### src/rtl/matrix_transpose_stream_pkg.sv
// Shared types and helpers for the streaming matrix transpose.
// Latency: n/a (package only).
// Backpressure: n/a. MATRIX_TRANSPOSE_PINGPONG_EN selects two RAM banks instead of one.
package matrix_transpose_stream_pkg;

  typedef enum logic [1:0] {EMPTY, FILLING, FULL, DRAINING} bank_state_e;

`ifdef MATRIX_TRANSPOSE_PINGPONG_EN
  localparam int NBANKS = 2;
`else
  localparam int NBANKS = 1;
`endif

  // Address width for n elements, never narrower than one bit.
  function automatic int clog2_min1(input int n);
    return (n <= 2) ? 1 : $clog2(n);
  endfunction

endpackage

### src/rtl/matrix_transpose_stream_if.sv
// Input and output element streams of the transpose block, valid/ready on both sides.
// Latency: n/a (wiring only).
// Backpressure: in_ready / out_ready; slave is the transpose, master is the surrounding datapath.
interface matrix_transpose_stream_if #(
  parameter int DATA_W = 4
);
  logic              in_valid;
  logic              in_ready;
  logic [DATA_W-1:0] in_data;
  logic              out_valid;
  logic              out_ready;
  logic [DATA_W-1:0] out_data;
  logic              out_last;

  modport master (
    output in_valid, in_data, out_ready,
    input  in_ready, out_valid, out_data, out_last
  );

  modport slave (
    input  in_valid, in_data, out_ready,
    output in_ready, out_valid, out_data, out_last
  );
endinterface

### src/rtl/matrix_transpose_stream_tp_sdp_ram.sv
// Simple dual-port RAM holding the matrix bank(s): one write port, one registered read port.
// Latency: rdata valid one cycle after re.
// Backpressure: none; the caller only reads when it has room for the result.
module matrix_transpose_stream_tp_sdp_ram #(
  parameter int DATA_W = 4,
  parameter int AW     = 3
) (
  input  logic              clk,
  input  logic              we,
  input  logic [AW-1:0]     waddr,
  input  logic [DATA_W-1:0] wdata,
  input  logic              re,
  input  logic [AW-1:0]     raddr,
  output logic [DATA_W-1:0] rdata
);

  // Depth rounded up to a power of two so every address pattern decodes cleanly.
  logic [DATA_W-1:0] mem [2**AW];

  // Write port.
  always_ff @(posedge clk) begin
    if (we) mem[waddr] <= wdata;
  end

  // Registered read port.
  always_ff @(posedge clk) begin
    if (re) rdata <= mem[raddr];
  end

endmodule

### src/rtl/matrix_transpose_stream.sv
// Streaming ROWSxCOLS transpose: row-major in, column-wise out; MATRIX_TRANSPOSE_PINGPONG_EN adds a second bank.
// Latency: out_valid two cycles after the last input of a matrix is accepted (RAM read + output register).
// Backpressure: in_ready low while no bank can be written; two-entry output skid keeps 1 beat/cycle under out_ready.
module matrix_transpose_stream
  import matrix_transpose_stream_pkg::*;
#(
  parameter int ROWS   = 3,
  parameter int COLS   = 2,
  parameter int DATA_W = 4
) (
  input logic                      clk,
  input logic                      rst_n,
  matrix_transpose_stream_if.slave io
);

  localparam int N   = ROWS * COLS;
  localparam int AW  = clog2_min1(N);
  localparam int RAW = (NBANKS > 1) ? AW + 1 : AW;

  localparam logic [AW-1:0] LAST_IDX  = AW'(N - 1);
  localparam logic [AW-1:0] LAST_COL  = AW'(COLS - 1);
  localparam logic [AW-1:0] LAST_STEP = AW'((ROWS - 1) * COLS);
  localparam logic [AW-1:0] COLS_W    = AW'(COLS);

  bank_state_e st [2];

  logic [AW-1:0] wr_idx;
  logic          wr_bank;
  logic          wr_acc, wr_done;

  logic [AW-1:0] rd_base, rd_step;
  logic          rd_bank, rel_bank, rd_busy;
  logic          rd_issue, rd_end, col_end, room;
  logic          rd_pend, rd_pend_last;

  logic [RAW-1:0]    waddr, raddr;
  logic [DATA_W-1:0] ram_q;

  logic [1:0]        q_cnt;
  logic [DATA_W-1:0] q0_dat, q1_dat;
  logic              q0_last, q1_last;
  logic              pop, rel;

  assign io.in_ready = (st[wr_bank] == EMPTY) || (st[wr_bank] == FILLING);
  assign wr_acc      = io.in_valid && io.in_ready;
  assign wr_done     = wr_acc && (wr_idx == LAST_IDX);

  // Read address walks down a column (step += COLS) then moves to the next column (base += 1).
  assign col_end  = (rd_step == LAST_STEP);
  assign rd_end   = col_end && (rd_base == LAST_COL);
  // Issue only if the result is guaranteed a skid slot, counting the read already in flight.
  assign room     = ({1'b0, q_cnt} + {2'b00, rd_pend}) < (3'd2 + {2'b00, pop});
  assign rd_issue = (rd_busy || (st[rd_bank] == FULL)) && room;

  assign pop = io.out_valid && io.out_ready;
  assign rel = pop && io.out_last;

`ifdef MATRIX_TRANSPOSE_PINGPONG_EN
  assign waddr = {wr_bank, wr_idx};
  assign raddr = {rd_bank, AW'(rd_base + rd_step)};
`else
  assign waddr = wr_idx;
  assign raddr = AW'(rd_base + rd_step);
`endif

  matrix_transpose_stream_tp_sdp_ram #(
    .DATA_W (DATA_W),
    .AW     (RAW)
  ) u_ram (
    .clk   (clk),
    .we    (wr_acc),
    .waddr (waddr),
    .wdata (io.in_data),
    .re    (rd_issue),
    .raddr (raddr),
    .rdata (ram_q)
  );

  // Write/read element counters and bank pointers.
  always_ff @(posedge clk) begin
    if (!rst_n) begin
      wr_idx   <= '0;
      wr_bank  <= 1'b0;
      rd_base  <= '0;
      rd_step  <= '0;
      rd_bank  <= 1'b0;
      rel_bank <= 1'b0;
      rd_busy  <= 1'b0;
    end else begin
      if (wr_acc) begin
        wr_idx <= wr_done ? '0 : wr_idx + 1'b1;
`ifdef MATRIX_TRANSPOSE_PINGPONG_EN
        if (wr_done) wr_bank <= ~wr_bank;
`endif
      end
      if (rd_issue) begin
        rd_busy <= !rd_end;
        if (col_end) begin
          rd_step <= '0;
          rd_base <= rd_end ? '0 : rd_base + 1'b1;
        end else begin
          rd_step <= rd_step + COLS_W;
        end
`ifdef MATRIX_TRANSPOSE_PINGPONG_EN
        if (rd_end) rd_bank <= ~rd_bank;
`endif
      end
`ifdef MATRIX_TRANSPOSE_PINGPONG_EN
      if (rel) rel_bank <= ~rel_bank;
`endif
    end
  end

  // Bank FSMs: each event needs a distinct state, so write, read and release never collide on one bank.
  always_ff @(posedge clk) begin
    if (!rst_n) begin
      for (int b = 0; b < 2; b++) st[b] <= EMPTY;
    end else begin
      for (int b = 0; b < 2; b++) begin
        case (st[b])
          EMPTY:    if (wr_acc && (wr_bank == 1'(b))) st[b] <= wr_done ? FULL : FILLING;
          FILLING:  if (wr_done && (wr_bank == 1'(b))) st[b] <= FULL;
          FULL:     if (rd_issue && (rd_bank == 1'(b))) st[b] <= DRAINING;
          DRAINING: if (rel && (rel_bank == 1'(b))) st[b] <= EMPTY;
          default:  st[b] <= EMPTY;
        endcase
      end
    end
  end

  // Marks the cycle in which RAM read data is valid, with its end-of-matrix flag.
  always_ff @(posedge clk) begin
    if (!rst_n) begin
      rd_pend      <= 1'b0;
      rd_pend_last <= 1'b0;
    end else begin
      rd_pend      <= rd_issue;
      rd_pend_last <= rd_issue && rd_end;
    end
  end

  // Two-entry output skid; q0 drives the port, so data holds while stalled.
  always_ff @(posedge clk) begin
    if (!rst_n) begin
      q_cnt   <= 2'd0;
      q0_dat  <= '0;
      q1_dat  <= '0;
      q0_last <= 1'b0;
      q1_last <= 1'b0;
    end else begin
      case ({rd_pend, pop})
        2'b01: begin
          q0_dat  <= q1_dat;
          q0_last <= q1_last;
          q_cnt   <= q_cnt - 1'b1;
        end
        2'b10: begin
          if (q_cnt == 2'd0) begin
            q0_dat  <= ram_q;
            q0_last <= rd_pend_last;
          end else begin
            q1_dat  <= ram_q;
            q1_last <= rd_pend_last;
          end
          q_cnt <= q_cnt + 1'b1;
        end
        2'b11: begin
          if (q_cnt == 2'd1) begin
            q0_dat  <= ram_q;
            q0_last <= rd_pend_last;
          end else begin
            q0_dat  <= q1_dat;
            q0_last <= q1_last;
            q1_dat  <= ram_q;
            q1_last <= rd_pend_last;
          end
        end
        default: ;
      endcase
    end
  end

  assign io.out_valid = (q_cnt != 2'd0);
  assign io.out_data  = q0_dat;
  assign io.out_last  = q0_last && io.out_valid;

endmodule

### src/flat_wrapper.sv
// flat-port wrapper written by rule: the top's interface ports become plain ports
module matrix_transpose_stream_flat import matrix_transpose_stream_pkg::*;
#(
  parameter int ROWS   = 3,
  parameter int COLS   = 2,
  parameter int DATA_W = 4
)
  (clk, rst_n, io_in_valid, io_in_data, io_out_ready, io_in_ready, io_out_valid, io_out_data, io_out_last);
  matrix_transpose_stream_if #(.DATA_W(DATA_W)) io_i ();
  input logic clk;
  input logic rst_n;
  input wire logic [$bits(io_i.in_valid)-1:0] io_in_valid;
  input wire logic [$bits(io_i.in_data)-1:0] io_in_data;
  input wire logic [$bits(io_i.out_ready)-1:0] io_out_ready;
  output wire logic [$bits(io_i.in_ready)-1:0] io_in_ready;
  output wire logic [$bits(io_i.out_valid)-1:0] io_out_valid;
  output wire logic [$bits(io_i.out_data)-1:0] io_out_data;
  output wire logic [$bits(io_i.out_last)-1:0] io_out_last;
  assign io_i.in_valid = io_in_valid;
  assign io_i.in_data = io_in_data;
  assign io_i.out_ready = io_out_ready;
  assign io_in_ready = io_i.in_ready;
  assign io_out_valid = io_i.out_valid;
  assign io_out_data = io_i.out_data;
  assign io_out_last = io_i.out_last;
  matrix_transpose_stream #(.ROWS(ROWS), .COLS(COLS), .DATA_W(DATA_W)) u_core (.clk(clk), .rst_n(rst_n), .io(io_i));
endmodule
### config.mk
export PLATFORM = asap7
export DESIGN_NAME = matrix_transpose_stream_flat
export DESIGN_NICKNAME = d
export VERILOG_FILES = /design/src/rtl/matrix_transpose_stream_pkg.sv /design/src/rtl/matrix_transpose_stream_if.sv /design/src/rtl/matrix_transpose_stream_tp_sdp_ram.sv /design/src/rtl/matrix_transpose_stream.sv /design/src/flat_wrapper.sv
export SDC_FILE = /design/constraint.sdc
export NUM_CORES = 1
export LEC_CHECK = 0
export ABC_AREA = 1
export BUFFER_PORTS_ARGS = -buffer_cell BUFx2_ASAP7_75t_R
export CAP_MARGIN = 0
export CELL_PAD_IN_SITES_DETAIL_PLACEMENT = 0
export CELL_PAD_IN_SITES_GLOBAL_PLACEMENT = 1
export CORE_MARGIN = 2
export CORE_UTILIZATION = 44
export CORNER = WC
export CTS_CLUSTER_DIAMETER = 30
export CTS_CLUSTER_SIZE = 20
export DETAILED_ROUTE_END_ITERATION = 6
export HOLD_SLACK_MARGIN = 15.0
export PLACE_DENSITY = 0.87
export REMOVE_ABC_BUFFERS = 1
export SLEW_MARGIN = 30
export SYNTH_ARGS = -nofsm -noshare
export SYNTH_HDL_FRONTEND = slang
export SYNTH_SLANG_ARGS = --single-unit
### constraint.sdc
# times in ps, capacitances in fF
create_clock -name clk -period 320 [get_ports clk]
set_clock_uncertainty 15 [all_clocks]
set_input_delay 80 -clock clk [delete_from_list [all_inputs] [get_ports clk]]
set_output_delay 80 -clock clk [all_outputs]
set_load 2 [all_outputs]
==> reports/qor.yml, run 1 <==
global_routing:
  grtUsagem4: 0.0154
  grt-busiest-layer: "M2"
  grt_first_pass_wirelength_mm: 1.22
  grt_usage: 0.0464
  overflow: 0
  grt_pass1_vias: 2839
  grt_util_m2: 0.0994
  grt_max_degree: 18
  grt_util_m3: 0.0952
sta:
  finalWorstSetupSlack_ps: -84.6
  worst_slew_pin_slew_ps: 95.2
  hold_viol: 0
  holdWs_ps: 28.0
  slew_headroom: 0.702
  max_freq_ghz: 2.47
  setup_viol: 60
  fin_crit_sh: 1.26
  finalSetupTns_ps: -2116
  maxSlewViolCount: 0
  finalCriticalPeriod_ps: 405
  rsz0062_at_grt: "true"
power_and_ir_drop:
  power.total_uw: 643
  leakagePower_uw: 0.792
  power.density_nw_per_um2: 11200
  vdd_drop_max_v: 0.00523
  netSwitchingFraction: 0.271
  p_seq_frac: 0.420
  internal_power_uw: 468
  comb_power_share: 0.258
  power_switching_uw: 174
  power_frac_clock: 0.322
detailed_routing:
  vias_per_cell: 5.81
  route.detailed.drc: 0
  dr.pass1.iters: 3
  drt_iter0_markers: 38
  via_count: 2984
  wl_per_cell_um: 1.41
  postRouteAntennaNets: 0
  totalWireLength_um: 726
setup_path:
  crit_arrival_ps: 310
  worstSetupEndpointType: "output port"
  crit_required_ps: 225
  rrSetupSlack_ps: -64
  setup.worst_path.start: "u_core.q_cnt[1]"
  slowest_delay_ps: 92
  path_cells: "BUFx3 > NAND2x2 > INVx2 > NOR2x1 > BUFx3"
  critical_path_class: "flop to output port"
  crit_buf_inv: 3
  slowest_stage: "DFFHQNx1"
  reg2regPathDepth: 9
  crit_fanout: 3
  r2r-end: "u_core.io.out_data[1]"
  timing.rr.start: "u_core.q_cnt[1]"
  crit_family: "flip-flops"
  startpoint_type: "flop"
  cp_common_cell: "BUFx3"
die:
  fp-row-count: 36
  fp.dieH_um: 14.1
  coreArea_um2: 97.1
  die_w_um: 14.1
  start_util: 0.460
  die-area_um2: 198
  pin_count: 15
finish:
  diodes: 0
  final_cell_count_no_fill: 514
  final_common_cell: "NOR2x1"
  drive_gt1_frac: 0.376
  final_cell_mix: "NOR2x1 (71), BUFx2 (62), DFFHQNx1 (61), AO21x1 (44), OAI21x1 (27)"
  syn_to_final_growth_pct: 28.8
  nets: 445
synthesis:
  synth-async-reset-ratio: 0
  synth_seq_cells: 61
  synth_compound_gate_area_share: 0.255
  ys_types: 22
  ys_warn_count: 1
  yosys.area_share.simple: 0.260
  synth_area_um2: 44.6
  yosysSeqAreaShare: 0.398
  synth_top_area_frac: 0.398
  synth_comb_area_leader: "simple AND/OR/NAND/NOR gates"
  synth_area_leaders: "DFFHQNx1 (40%), NOR2x1 (16%), AO21x1 (8.8%)"
  synth_adder_area_share: 0
  synth_xor_area_frac: 0.0216
  netlist_instances: 349
  yosysTopAreaCell: "DFFHQNx1"
  syn_area_per_cell_um2: 0.128
  synth_ff_type: "DFFHQNx1"
clock_network:
  cts.htree.levels: 3
  clkTransAtPathRegs_ps: 53
  cts-buffers-inserted: 9
  cts_tree: "done"
  cts-root-buf: "BUFx2"
  cts.path.max_buffers: 2
  clock-sinks: 61
  insertion_delay_ps: 96
run_status:
  violations: "negative setup slack"
  status: "finished with violations"
place:
  place_inst: 465
  place_congestion: 0.545
  dp_slack_ps: -32.7
  hpwl_um: 525
  port_buffers: 14
min_path:
  hold_path_class: "input port to flop"
  hold_depth: 3
  worstHoldStart: "rst_n"
  min_to: "u_core.waddr[0]"
run:
  maxCapViolations: 0
-- worst reg2reg max path, stage by stage (launching register included) --
cell      delay [ps]
DFFHQNx1          92
BUFx3             39
NAND2x2           22
BUFx2             32
BUFx3             23
AND2x4            27
AOI21x1           17
BUFx3             40
AO21x1            37
NOR2x1            17
-- power groups by stage --
stage          registers (uW)  clock network (uW)  logic (uW)
5_1_grt                   273                 214         175
2_1_floorplan             275                   0         118
3_5_place_dp              275                   0         146
6_report                  270                 207         166
3_3_place_gp              275                   0         145
4_1_cts                   268                 208         156
-- metrics by stage --
stage | area (um^2) | util
finish | 57.5 | 0.592
CTS | 55.6 | 0.573
floorplan | 43.2 | -
detailed placement | 50.5 | 0.520
global placement | 50.5 | 0.520
global route | 57.5 | 0.592
-- synth_stat cells, types with 4 or more instances --
library cell and number:
NOR2x1 81, DFFHQNx1 61, AO21x1 45, OAI21x1 27, INVx1 25, NAND2x1 18, AOI21x1 17, OA21x2 16
AND3x1 15, BUFx2 8, AND2x2 5, AOI211x1 4, BUFx6f 4, INVx2 4, NOR3x1 4, XOR2x2 4
-- sequential cells by signal, summed over array words and instances (netlist names), 2 cells and up --
register / flops
u_core.rd_step: 2
u_core.io.out_data: 4
u_core.rd_base: 3
u_core.st: 2
u_core.q_cnt: 2
u_core.u_ram.rdata: 4
u_core.u_ram.mem: 32
u_core.waddr: 3
u_core.q1_dat: 4
-- logic make-up (layout without fill, tap and decap cells) --
kind of cell | count (synthesis) | count (layout)
AO/OA/AOI/OAI | 109 | 109
flip-flops | 61 | 61
AND/OR/NAND/NOR | 127 | 127
XOR/XNOR | 6 | 6
buffers and inverters | 46 | 139
-- area by class of cell --
cell class	instances	area, um^2
Clock buffer	16	2.84
Fill cell	475	39.6
Inverter	31	1.55
Multi-Input combinational cell	242	25.0
Sequential cell	61	17.8
Tap cell	72	2.10
Timing Repair Buffer	91	8.12
Timing Repair inverter	1	0.0583
-- metal layers --
metal	routed length, um	vias to the layer above
M1	-	1313
M2	305	1574
M3	364	79
M4	38	18
M5	16	0
M6	0	0
M7	0	-
-- what timing repair did --
action / in CTS / in global routing
setup buffers: 13 / 13
resized for setup: 25 / 18
pin swaps: 7 / 12
hold buffers: 5 / 0
hold endpoints to repair: 35 / 0
setup endpoints to repair: 62 / 66
gates cloned: 2 / 0
-- worst max path at each step --
stage,depth (start not counted),slack [ps],endpoint
floorplan,6,-195,u_core.rd_base[1]
global placement,7,-28,u_core.rd_pend_last
detailed placement,7,-33,u_core.rd_pend_last
CTS,5,-84,io_out_last
global route,5,-100,io_out_last
finish,5,-85,io_out_last
(Power assumes the default switching activity.)
==> inputs of run 2 (changes only) <==
--- a/config.mk
+++ b/config.mk
@@ -10,7 +10,7 @@
 export CAP_MARGIN = 0
 export CELL_PAD_IN_SITES_DETAIL_PLACEMENT = 0
 export CELL_PAD_IN_SITES_GLOBAL_PLACEMENT = 1
-export CORE_MARGIN = 2
+export CORE_MARGIN = 2.5
 export CORE_UTILIZATION = 44
 export CORNER = WC
 export CTS_CLUSTER_DIAMETER = 30
==> reports/qor.yml, run 2 (same netlist as run 1, synthesis figures left out) <==
min_path:
  min_to: "u_core.waddr[0]"
  hold_path_class: "input port to flop"
  worstHoldStart: "rst_n"
  hold_depth: 3
setup_path:
  startpoint_type: "flop"
  critical_path_class: "flop to output port"
  crit_arrival_ps: 298
  path_cells: "NAND2x1 > INVx2 > NOR2x1 > BUFx3"
  r2r-end: "u_core.rd_step[2]"
  timing.rr.start: "u_core.q_cnt[1]"
  worstSetupEndpointType: "output port"
  crit_fanout: 3
  slowest_delay_ps: 95
  slowest_stage: "DFFHQNx1"
  reg2regPathDepth: 8
  crit_required_ps: 225
  setup.worst_path.start: "u_core.q_cnt[0]"
  rrSetupSlack_ps: -60
detailed_routing:
  drt_iter0_markers: 38
  vias_per_cell: 5.74
  dr.pass1.iters: 3
  postRouteAntennaNets: 0
  via_count: 2882
  totalWireLength_um: 721
  route.detailed.drc: 0
  wl_per_cell_um: 1.44
power_and_ir_drop:
  power.total_uw: 559
  power.density_nw_per_um2: 10200
  vdd_drop_max_v: 0.00358
  leakagePower_uw: 0.741
global_routing:
  grt_usage: 0.0397
  grt_first_pass_wirelength_mm: 1.20
  overflow: 0
  grt_max_degree: 18
  grt_pass1_vias: 2719
place:
  port_buffers: 14
  hpwl_um: 542
  placed_area_um2: 50.5
  place_inst: 465
  place_congestion: 0.517
sta:
  holdWs_ps: 30.2
  slew_headroom: 0.608
  finalSetupTns_ps: -1273
  setup_viol: 43
  hold_viol: 0
  fin_crit_sh: 1.23
  max_freq_ghz: 2.55
  rsz0062_at_grt: "true"
  maxSlewViolCount: 0
  worst_slew_pin_slew_ps: 125
  finalCriticalPeriod_ps: 393
  finalWorstSetupSlack_ps: -72.8
finish:
  syn_to_final_growth_pct: 23.2
  seqCellArea_um2: 17.8
  final.fill_count: 512
  largest_reg_flops: 32
  largest-register: "u_core.u_ram.mem"
  final_cell_mix: "NOR2x1 (78), DFFHQNx1 (61), BUFx2 (55), AO21x1 (44), OAI21x1 (27)"
  multi_input_area_um2: 24.5
  final_area_um2: 55.0
  nets: 433
  final_cell_count_no_fill: 502
  diodes: 0
  drive_gt1_frac: 0.340
  final_common_cell: "NOR2x1"
die:
  fp-row-count: 36
  die_w_um: 15.1
  die-area_um2: 227
  fp.dieH_um: 15.1
  coreArea_um2: 97.1
  start_util: 0.460
  pin_count: 15
clock_network:
  cts-buffers-inserted: 9
  insertion_delay_ps: 96
  cts-root-buf: "BUFx2"
  clkTransAtPathRegs_ps: 55
  cts_tree: "done"
  clock-sinks: 61
  cts.path.max_buffers: 2
  cts.htree.levels: 3
run_status:
  violations: "negative setup slack"
  status: "finished with violations"
run:
  maxCapViolations: 0
[run 2: report_power, final]
group	leakage (uW)	internal, uW	switching [uW]
clock network	0.0304	64.3	71.3
registers	0.180	239	27.6
logic	0.531	82.1	73.9
[run 2: how the worst max path moves through the flow]
stage,cells past startpoint,to
after floorplan,6,u_core.rd_base[1]
after global placement,7,u_core.rd_step[2]
after detailed placement,7,u_core.rd_step[2]
after CTS,4,io_out_last
after global routing,4,io_out_last
final,4,io_out_last
[run 2: stage by stage]
stage / utilization / setup slack [ps]
2_1_floorplan: - / -195
3_3_place_gp: 0.520 / -30.3
3_5_place_dp: 0.520 / -35.1
4_1_cts: 0.559 / -74.7
5_1_grt: 0.566 / -91.8
6_report: 0.566 / -72.8
[run 2: cell type report]
type                    count  share of cell area
multi-input cells         242               0.445
repair inverters            1             0.00133
clock buffers              11              0.0236
flip-flops and latches     61               0.323
clock inverters             5             0.00848
repair buffers             79               0.131
inverters                  31              0.0289
well taps                  72              0.0382
[run 2: critical path, delay by kind of cell (launching register included)]
kind          cells  cell delay (ps)
simple gates      2               56
buf+inv           2               51
flops             1               95
[run 2: what timing repair did]
action / 4_1_cts / 5_1_grt
gates resized for setup: 27 / 15
endpoints found under the setup margin: 59 / 54
setup buffers: 10 / 5
endpoints found under the hold margin: 35 / 0
cloned: 1 / 0
hold buffers: 5 / 0
pin swaps: 7 / 9
[run 2: layer usage]
metal  global-route usage  wire [um]  vias to the layer above
M7                      0          0                        -
M6                      0          0                        0
M5                 0.0119         15                        0
M4                 0.0159         39                       18
M3                 0.0792        362                       71
M2                 0.0856        304                     1504
M1                      -          -                     1289
==> inputs of run 3 (changes only) <==
--- a/config.mk
+++ b/config.mk
@@ -16,6 +16,7 @@
 export CTS_CLUSTER_DIAMETER = 30
 export CTS_CLUSTER_SIZE = 20
 export DETAILED_ROUTE_END_ITERATION = 6
+export GPL_TIMING_DRIVEN = 0
 export HOLD_SLACK_MARGIN = 15.0
 export PLACE_DENSITY = 0.87
 export REMOVE_ABC_BUFFERS = 1
@@ -23,3 +24,4 @@
 export SYNTH_ARGS = -nofsm -noshare
 export SYNTH_HDL_FRONTEND = slang
 export SYNTH_SLANG_ARGS = --single-unit
+export TNS_END_PERCENT = 20
==> reports/qor.yml, run 3 (same netlist as run 1, synthesis figures left out) <==
clock_network:
  cts.htree.levels: 3
  clkTransAtPathRegs_ps: 58
  cts-buffers-inserted: 9
  insertion_delay_ps: 98
  cts_tree: "done"
  clock-sinks: 61
  cts.path.max_buffers: 2
  cts-root-buf: "BUFx2"
place:
  place_congestion: 0.538
  port_buffers: 14
  hpwl_um: 512
  dp_slack_ps: -124
setup_path:
  setup.worst_path.start: "u_core.q_cnt[0]"
  crit_required_ps: 378
  crit_end: "u_core.rd_step[2]"
  slowest_stage: "DFFHQNx1"
  crit_arrival_ps: 466
  worstSetupEndpointType: "flop"
  reg2regPathDepth: 9
  startpoint_type: "flop"
  path_cells: "BUFx3 > BUFx6f > AND3x4 > OAI21x1 > BUFx12 > BUFx12f > INVx8 > AO21x1 > NOR2x1"
  critical_path_class: "flop to flop"
  rrSetupSlack_ps: -87
  timing.rr.start: "u_core.q_cnt[0]"
  slowest_delay_ps: 95
  crit_fanout: 6
  r2r-end: "u_core.rd_step[2]"
global_routing:
  grtUsagem4: 0.0159
  grt-busiest-layer: "M2"
  grt_util_m2: 0.0919
  grt_util_m3: 0.0856
  overflow: 0
  grt_max_degree: 19
  grt_usage: 0.0422
  grt_pass1_vias: 2751
  grt_first_pass_wirelength_mm: 1.27
sta:
  slew_headroom: 0.562
  maxSlewViolCount: 0
  setup_viol: 66
  finalCriticalPeriod_ps: 407
  fin_crit_sh: 1.27
  worst_slew_pin_slew_ps: 140
  hold_viol: 0
  finalWorstSetupSlack_ps: -87.4
  max_freq_ghz: 2.45
  rsz0062_at_grt: "true"
finish:
  final.fill_count: 481
  final_util: 0.573
  largest-register: "u_core.u_ram.mem"
  final_cell_mix: "NOR2x1 (78), DFFHQNx1 (58), AO21x1 (44), BUFx2 (34), OAI21x1 (27)"
  nets: 407
  diodes: 0
  syn_to_final_growth_pct: 24.6
  drive_gt1_frac: 0.327
  final_common_cell: "NOR2x1"
  largest_reg_flops: 32
die:
  die_w_um: 15.1
  pin_count: 15
  start_util: 0.460
  die-area_um2: 227
  coreArea_um2: 97.1
  fp.dieH_um: 15.1
  fp-row-count: 36
detailed_routing:
  via_count: 2825
  totalWireLength_um: 766
  wl_per_cell_um: 1.61
  drt_iter0_markers: 42
  dr.pass1.iters: 4
  vias_per_cell: 5.93
  postRouteAntennaNets: 0
  route.detailed.drc: 0
power_and_ir_drop:
  internal_power_uw: 438
  leakagePower_uw: 0.747
  power_switching_uw: 180
  power_frac_clock: 0.297
  comb_power_share: 0.267
  power.density_nw_per_um2: 11100
  netSwitchingFraction: 0.291
  p_seq_frac: 0.436
  vdd_drop_max_v: 0.00513
min_path:
  hold_path_class: "input port to flop"
run:
  maxCapViolations: 0
run_status:
  status: "finished with violations"
  violations: "negative setup slack"
## run 3: area by class of cell
class | instances | area, um^2 | area share
multi-input combinational | 245 | 26.1 | 0.469
inverter | 31 | 1.75 | 0.0314
clock buffer | 13 | 2.17 | 0.0390
clock inverter | 3 | 0.292 | 0.00524
sequential | 61 | 17.8 | 0.320
tap | 72 | 2.10 | 0.0377
timing repair buffer | 51 | 5.41 | 0.0972
## run 3: per-stage QoR
stage          hold WS [ps]  setup TNS, ps  cells  instance area (um^2)  total power [uW]
6_report               35.1          -1889    476                  55.6               619
5_1_grt                26.9          -2628    476                  55.6               640
4_1_cts                33.1          -1988    469                  54.2               618
3_5_place_dp           63.4          -3005    426                  47.1               413
3_3_place_gp           61.5          -4092    420                  46.3               409
2_1_floorplan          59.6          -2945    334                  43.2               393
## run 3: per-layer routing
metal | vias up | routed length [um]
M6 | 0 | 0
M1 | 1243 | -
M7 | - | 0
M4 | 16 | 46
M5 | 0 | 13
M2 | 1488 | 321
M3 | 78 | 384
## run 3: worst min-delay path by stage
stage	start	end	slack, ps	cells after the start
after floorplan	u_core.q1_last	u_core.q1_last	60	1
after global placement	u_core.q1_last	u_core.q1_last	61	1
after detailed placement	u_core.q1_last	u_core.q1_last	63	1
after CTS	io_in_data[0]	u_core.u_ram.mem[0][0]	33	3
after global routing	io_in_data[0]	u_core.u_ram.mem[0][0]	27	3
final	io_in_data[0]	u_core.u_ram.mem[0][0]	35	3
## run 3: critical path: cells and delay by family, from the launching register on
kind                   cells  cell delay, ps
and+or+nand+nor            2              58
DFF                        1              95
buffers and inverters      5             148
AOI/OAI and AO/OA          2              63
## run 3: power by group through the flow
stage	Sequential, uW	Clock (uW)	Combinational [uW]
floorplan	275	0	118
global placement	278	0	131
detailed placement	278	0	136
CTS	270	184	164
global route	273	192	175
finish	270	184	165
## run 3: timing repair
action                                  4_1_cts  5_1_grt
cloned                                        2        1
pin swaps                                    15       13
gates resized for setup                      67       27
endpoints found under the setup margin       66       67
hold buffers                                  5        0
setup buffers                                20        8
hold endpoints to repair                     38        0
